<file path="src/rtl/time_keeper_pkg.sv">
// time_keeper_pkg: shared BCD digit types, limits and time-of-day helpers
package time_keeper_pkg;
  localparam int DIG_W = 4;
  typedef logic [DIG_W-1:0] digit_t;
  localparam digit_t MAX_MIN_TENS = 4'd5;
  localparam digit_t MAX_HOUR_TENS = 4'd2;
  localparam digit_t MAX_HOUR_UNITS_AT_2 = 4'd3;
  localparam digit_t DIG_RST = 4'd0;
  localparam digit_t DIG_MAX = 4'd9;
  typedef struct packed {
    digit_t h1;
    digit_t h0;
    digit_t m1;
    digit_t m0;
  } hhmm_t;
  function automatic logic load_ok(hhmm_t t);
    return t.m0 <= DIG_MAX && t.m1 <= MAX_MIN_TENS && t.h0 <= DIG_MAX && t.h1 <= MAX_HOUR_TENS
      && (t.h1 < MAX_HOUR_TENS || t.h0 <= MAX_HOUR_UNITS_AT_2);
  endfunction
  function automatic hhmm_t bcd_inc(hhmm_t t);
    hhmm_t n;
    logic hour_wrap;
    n = t;
    hour_wrap = t.h1 == MAX_HOUR_TENS && t.h0 == MAX_HOUR_UNITS_AT_2;
    n.m0 = t.m0 == DIG_MAX ? DIG_RST : t.m0 + 4'd1;
    if (t.m0 == DIG_MAX) begin
      n.m1 = t.m1 == MAX_MIN_TENS ? DIG_RST : t.m1 + 4'd1;
      if (t.m1 == MAX_MIN_TENS) begin
        n.h0 = hour_wrap || t.h0 == DIG_MAX ? DIG_RST : t.h0 + 4'd1;
        n.h1 = hour_wrap ? DIG_RST : t.h0 == DIG_MAX ? t.h1 + 4'd1 : t.h1;
      end
    end
    return n;
  endfunction
endpackage

</file>
<file path="src/rtl/time_keeper_tick_prescaler.sv">
// tick_prescaler: divides clk by TICK_DIV; tick flags the wrapping cycle combinationally
module tick_prescaler #(
  parameter int TICK_DIV = 50_000_000
) (
  input  logic clk,
  input  logic reset_,
  input  logic EN,
  input  logic clr,
  output logic tick
);
  localparam int CW = $clog2(TICK_DIV);
  logic [CW-1:0] cnt;
  assign tick = EN && cnt == CW'(TICK_DIV - 1);
  always_ff @(posedge clk) begin
    if (reset_ || clr) cnt <= '0;
    else if (EN) cnt <= tick ? '0 : cnt + 1'b1;
  end
endmodule

</file>
<file path="src/rtl/time_keeper.sv">
// time_keeper: free-running 24 h BCD HH:MM counter with validated load
module time_keeper
  import time_keeper_pkg::*;
#(
  parameter int TICK_DIV = 50_000_000,
  parameter int SEC_PER_MIN = 60
) (
  input  logic         clk,
  input  logic         reset_,
  input  logic         EN,
  input  logic         LD,
  input  logic [3:0]   Dig0,
  input  logic [3:0]   Dig1,
  input  logic [3:0]   Dig2,
  input  logic [3:0]   Dig3,
  output logic [3:0]   DigN0,
  output logic [3:0]   DigN1,
  output logic [3:0]   DigN2,
  output logic [3:0]   DigN3,
  output logic         sec_tick,
  output logic         min_pulse,
  output logic         load_err
);
  localparam int SW = SEC_PER_MIN > 1 ? $clog2(SEC_PER_MIN) : 1;
  logic tick, ld_ok, roll;
  logic [SW-1:0] sec;
  hhmm_t now, ld_val;
  assign ld_val = {Dig3, Dig2, Dig1, Dig0};
  assign ld_ok = LD && load_ok(ld_val);
  assign roll = tick && sec == SW'(SEC_PER_MIN - 1);
  assign {DigN3, DigN2, DigN1, DigN0} = now;
  tick_prescaler #(.TICK_DIV(TICK_DIV)) u_pre (
    .clk(clk),
    .reset_(reset_),
    .EN(EN),
    .clr(ld_ok),
    .tick(tick)
  );
  // a valid load wins over a coinciding tick/rollover and restarts the minute
  always_ff @(posedge clk) begin
    if (reset_) begin
      now <= {4{DIG_RST}};
      sec <= '0;
      sec_tick <= 1'b0;
      min_pulse <= 1'b0;
      load_err <= 1'b0;
    end else begin
      now <= ld_ok ? ld_val : roll ? bcd_inc(now) : now;
      sec <= ld_ok || roll ? '0 : tick ? sec + 1'b1 : sec;
      sec_tick <= tick && !ld_ok;
      min_pulse <= roll && !ld_ok;
      load_err <= LD && !ld_ok;
    end
  end
endmodule
</file>
<file path="config.mk">
export PLATFORM = ihp-sg13g2
export DESIGN_NAME = time_keeper
export DESIGN_NICKNAME = d
export VERILOG_FILES = /design/src/rtl/time_keeper_pkg.sv /design/src/rtl/time_keeper_tick_prescaler.sv /design/src/rtl/time_keeper.sv
export SDC_FILE = /design/constraint.sdc
export NUM_CORES = 1
export LEC_CHECK = 0
export ABC_AREA = 0
export BUFFER_PORTS_ARGS = -buffer_cell sg13g2_buf_2
export CAP_MARGIN = 20
export CORE_MARGIN = 25
export CORE_UTILIZATION = 62
export CTS_BUF_LIST = sg13g2_buf_16
export CTS_CLUSTER_DIAMETER = 50
export DETAILED_ROUTE_END_ITERATION = 6
export PLACE_DENSITY = 0.94
export SLEW_MARGIN = 20
export SYNTH_ARGS = -nofsm -noshare
export SYNTH_HDL_FRONTEND = slang
export SYNTH_SLANG_ARGS = --single-unit
</file>
<file path="constraint.sdc">
create_clock -name clk -period 3.1 [get_ports clk]
set_input_delay 0.62 -clock clk [delete_from_list [all_inputs] [get_ports clk]]
set_output_delay 0.62 -clock clk [all_outputs]
set_load 0.01 [all_outputs]
</file>
==> impl_metrics.prom <==
# TYPE chip_impl_metric gauge
chip_impl_info{name="status",value="finished clean"} 1
chip_impl_metric{name="dp_cells",unit=""} 411
chip_impl_info{name="synth_most_common_cell",value="sg13g2_dfrbpq_1"} 1
chip_impl_metric{name="viasPerCell",unit=""} 5.94
chip_impl_metric{name="die-height",unit="µm"} 141
chip_impl_metric{name="final_max_slew_viol_count",unit=""} 0
chip_impl_metric{name="synth_cells",unit=""} 321
chip_impl_metric{name="cts_buffer_depth",unit=""} 2
chip_impl_metric{name="metal3_wirelength",unit="µm"} 3610
chip_impl_metric{name="globalRouteOverflowTotal",unit=""} 0
chip_impl_metric{name="metal3_track_utilization_from_global_routing",unit="%"} 9.31
chip_impl_metric{name="vdd_ir_drop_max",unit="mV"} 2.76
chip_impl_metric{name="gr_usage_total",unit="%"} 7.16
chip_impl_metric{name="post_synth_num_cell_types",unit=""} 28
chip_impl_metric{name="fp-row-count",unit=""} 23
chip_impl_info{name="rsz0062_at_grt",value="false"} 1
chip_impl_metric{name="grt_start_max_net_pins",unit=""} 9
chip_impl_metric{name="drv_cap",unit=""} 0
chip_impl_metric{name="floorplan.initialDensity",unit="%"} 65.7
chip_impl_metric{name="power.leakage",unit="nW"} 139
chip_impl_metric{name="setup-tns-final",unit="ns"} 0
chip_impl_metric{name="clock-sinks",unit=""} 51
chip_impl_metric{name="globalplace.congestion",unit=""} 0.498
chip_impl_metric{name="timing.reg2reg.setup_slack",unit="ns"} 1.29
chip_impl_metric{name="placement.setup.worst_slack",unit="ns"} 0.890
chip_impl_info{name="timing.hold.worst_endpoint",value="sec[1]"} 1
chip_impl_metric{name="fin_nets",unit=""} 442
chip_impl_metric{name="fin_crit_sh",unit="%"} 66.9
chip_impl_metric{name="num_tap_cells",unit=""} 0
chip_impl_info{name="clockRootBuffer",value="sg13g2_buf_16"} 1
chip_impl_metric{name="detail_route.drc_violations",unit=""} 0
chip_impl_metric{name="synth-seq-area-share",unit="%"} 48.5
chip_impl_metric{name="grt_pass1_vias",unit=""} 2505
chip_impl_metric{name="hold_viol_final",unit=""} 0
chip_impl_metric{name="cp.arrival",unit="ns"} 2.10
chip_impl_info{name="yosys-top-cells-area",value="sg13g2_dfrbpq_1 (49%), sg13g2_nor2_1 (6.1%), sg13g2_xor2_1 (5.6%), sg13g2_xnor2_1 (4.8%), sg13g2_o21ai_1 (3.5%)"} 1
chip_impl_info{name="synth.cells.most_frequent",value="sg13g2_dfrbpq_1 (51), sg13g2_nor2_1 (43), sg13g2_nand2_1 (22)"} 1
chip_impl_metric{name="routedLengthmetal2",unit="µm"} 5440
chip_impl_metric{name="cts.repair.resized",unit=""} 0
chip_impl_metric{name="critPathRequiredTime",unit="ns"} 3.13
chip_impl_metric{name="die_x",unit="µm"} 141
chip_impl_metric{name="cts_inserted_buffers",unit=""} 9
chip_impl_metric{name="crit_fanout",unit=""} 8
chip_impl_metric{name="number_of_max_fanout_violations_in_the_final_report",unit=""} 0
chip_impl_info{name="grt.busiest_layer",value="Metal2"} 1
chip_impl_metric{name="final.min_clock_period",unit="ns"} 2.08
chip_impl_metric{name="metal4WireLength",unit="µm"} 726
chip_impl_info{name="timing.critical_path.to_type",value="flop"} 1
chip_impl_metric{name="mapped_area",unit="mm²"} 0.00515
chip_impl_metric{name="route.vias.total",unit=""} 2524
chip_impl_metric{name="postCtsHoldBufs",unit=""} 0
chip_impl_metric{name="syn2layout_area_growth",unit="%"} 22.4
chip_impl_metric{name="fp.coreArea",unit="mm²"} 0.00785
chip_impl_metric{name="timing_worst_slew_pin_value",unit="ns"} 0.481
chip_impl_metric{name="finalSetupViolCount",unit=""} 0
chip_impl_metric{name="whs_path_depth",unit=""} 2
chip_impl_metric{name="warning_count_from_the_yosys_run",unit=""} 1
chip_impl_metric{name="path_clk_slew",unit="ns"} 0.02
chip_impl_metric{name="clk-insertion-delay-late",unit="ns"} 0.16
chip_impl_metric{name="timing.clock.skew",unit="ns"} 0.00259
chip_impl_metric{name="cellPowerDensity",unit="mW/mm²"} 248
chip_impl_info{name="type_of_the_worst_setup_path",value="primary input to flop"} 1
chip_impl_metric{name="routed_wl",unit="µm"} 9790
chip_impl_metric{name="port_buffers",unit=""} 38
chip_impl_metric{name="htree_levels",unit=""} 3
chip_impl_info{name="reg2reg_to",value="DigN0[2]"} 1
chip_impl_metric{name="synth.avg_cell_area",unit="µm²"} 16.0
chip_impl_info{name="hold_path.class",value="flop to flop"} 1
chip_impl_info{name="worstReg2RegStart",value="sec[0]"} 1
chip_impl_metric{name="netlist.area_leader.share",unit="%"} 48.5
chip_impl_metric{name="antennaDiodeCount",unit=""} 0
chip_impl_info{name="tritoncts",value="done"} 1
chip_impl_metric{name="final_cell_count_without_fillers",unit=""} 425
chip_impl_metric{name="global_route.usage.metal2",unit="%"} 20.7
chip_impl_metric{name="dp.final_hpwl",unit="µm"} 7540
chip_impl_metric{name="ys_ff_latch",unit=""} 51
chip_impl_metric{name="postRouteAntennaNets",unit=""} 0
chip_impl_metric{name="die_area",unit="mm²"} 0.0199
chip_impl_metric{name="number_of_violations_reported_at_the_end_of_detailed_routing_iteration_0",unit=""} 256
chip_impl_metric{name="global_route_wire_length_before_repair",unit="µm"} 16000
chip_impl_metric{name="final.setup.worst_slack",unit="ns"} 1.02
chip_impl_info{name="worstHoldStart",value="sec[1]"} 1
chip_impl_metric{name="slew_headroom",unit="%"} 80.8
chip_impl_metric{name="layout-drive-gt1-share",unit="%"} 12.0
chip_impl_metric{name="cts.repair_timing.setup_buffer_count",unit=""} 0
chip_impl_metric{name="antenna_found_initial",unit=""} 0
chip_impl_metric{name="firstDrtPassIters",unit=""} 4
chip_impl_metric{name="global_route.usage.metal4",unit="%"} 0.0469
chip_impl_metric{name="final_core_util",unit="%"} 80.4
chip_impl_metric{name="achievable-frequency",unit="MHz"} 482
chip_impl_info{name="synth_top_flop_cell",value="sg13g2_dfrbpq_1"} 1
chip_impl_metric{name="wl_per_cell",unit="µm"} 23.0
chip_impl_info{name="synthDominantAreaCellType",value="sg13g2_dfrbpq_1"} 1
chip_impl_metric{name="worst_r2r_path_depth",unit=""} 7
chip_impl_metric{name="boundaryPins",unit=""} 39
chip_impl_info{name="type_of_origin_of_the_critical_path",value="primary input"} 1
[worst max-delay path by stage]
stage	startpoint	to	slack (ns)	depth (start not counted)
after floorplan	EN	sec[5]	1.31	6
after global routing	EN	DigN2[1]	0.91	7
final	EN	DigN2[1]	1.02	7
after global placement	LD	u_pre.cnt[24]	0.93	9
after detailed placement	EN	DigN2[1]	0.89	7
after CTS	EN	DigN2[1]	1.05	7
[metal layers]
| metal | vias up | part of all wire [%] |
|---|---|---|
| Metal5 | - | 0.10 |
| Metal1 | 1305 | - |
| Metal2 | 1089 | 56 |
| Metal3 | 128 | 37 |
| Metal4 | 2 | 7.4 |
[where the power goes]
part	switching, W	internal (W)	total [W]
clock network	0.000193	0.000427	0.000620
logic	0.0000261	0.0000138	0.0000399
registers	0.00000371	0.000898	0.000902
[worst max-delay path, cell delays in order]
cell and delay (ns):
sg13g2_buf_2 0.10, sg13g2_nor2b_1 0.12, sg13g2_nand4_1 0.26, sg13g2_nor4_2 0.43, sg13g2_nand3_1 0.23, sg13g2_o21ai_1 0.22
sg13g2_o21ai_1 0.13
[stage by stage]
| step | hold slack, ns | area, µm² | power, W |
|---|---|---|---|
| floorplan | 0.281 | 5510 | 0.000928 |
| global route | 0.342 | 6310 | 0.00160 |
| detailed placement | 0.309 | 5870 | 0.000946 |
| CTS | 0.315 | 6310 | 0.00157 |
| finish | 0.317 | 6310 | 0.00156 |
| global placement | 0.292 | 5870 | 0.000944 |
[placed cells by master, fill, tap and decap left out]
cell type,netlist,layout
sg13g2_o21ai_1,20,20
sg13g2_buf_16,0,9
sg13g2_and2_1,11,11
sg13g2_nor4_1,7,7
sg13g2_and4_2,1,1
sg13g2_xnor2_1,17,17
sg13g2_nor2_1,43,43
sg13g2_nand2b_1,3,3
sg13g2_inv_1,17,22
sg13g2_and4_1,4,4
sg13g2_a21oi_1,17,17
sg13g2_or2_1,3,3
sg13g2_and3_1,3,3
sg13g2_nand3_1,19,19
sg13g2_a21o_1,3,3
sg13g2_dfrbpq_1,51,51
sg13g2_nand4_1,16,16
sg13g2_or3_1,1,1
sg13g2_buf_2,1,38
sg13g2_nor4_2,3,3
sg13g2_a22oi_1,5,5
sg13g2_nor2b_1,10,10
sg13g2_xor2_1,20,20
sg13g2_nand2_1,22,22
sg13g2_tiehi,1,51
sg13g2_mux2_1,4,4
sg13g2_or4_1,3,3
sg13g2_nor3_1,9,9
sg13g2_buf_1,7,10
[kinds of logic after synthesis]
group                  after synthesis  synth area share, %
multiplexers                         4                 1.41
AO/OA/AOI/OAI                       45                 8.31
buffers and inverters               25                 2.96
flip-flops                          51                 48.5
XOR/XNOR                            37                 10.4
other                                1                0.141
AND/OR/NAND/NOR                    158                 28.3
[sequential cells by signal (all words and copies together) (netlist names)]
register / flops
load_err: 1
sec: 6
DigN1: 4
u_pre.cnt: 26
sec_tick: 1
DigN0: 4
DigN3: 4
min_pulse: 1
DigN2: 4
[layout make-up]
cell class	instances	area, µm²
clock inverters	5	27.2
repair buffers	48	417
clock buffers	9	408
fillers	290	1540
tie cells	51	370
inverters	17	92.5
multi-input cells	244	2490
flip-flops and latches	51	2500
Power figures use the tool's default switching activity.
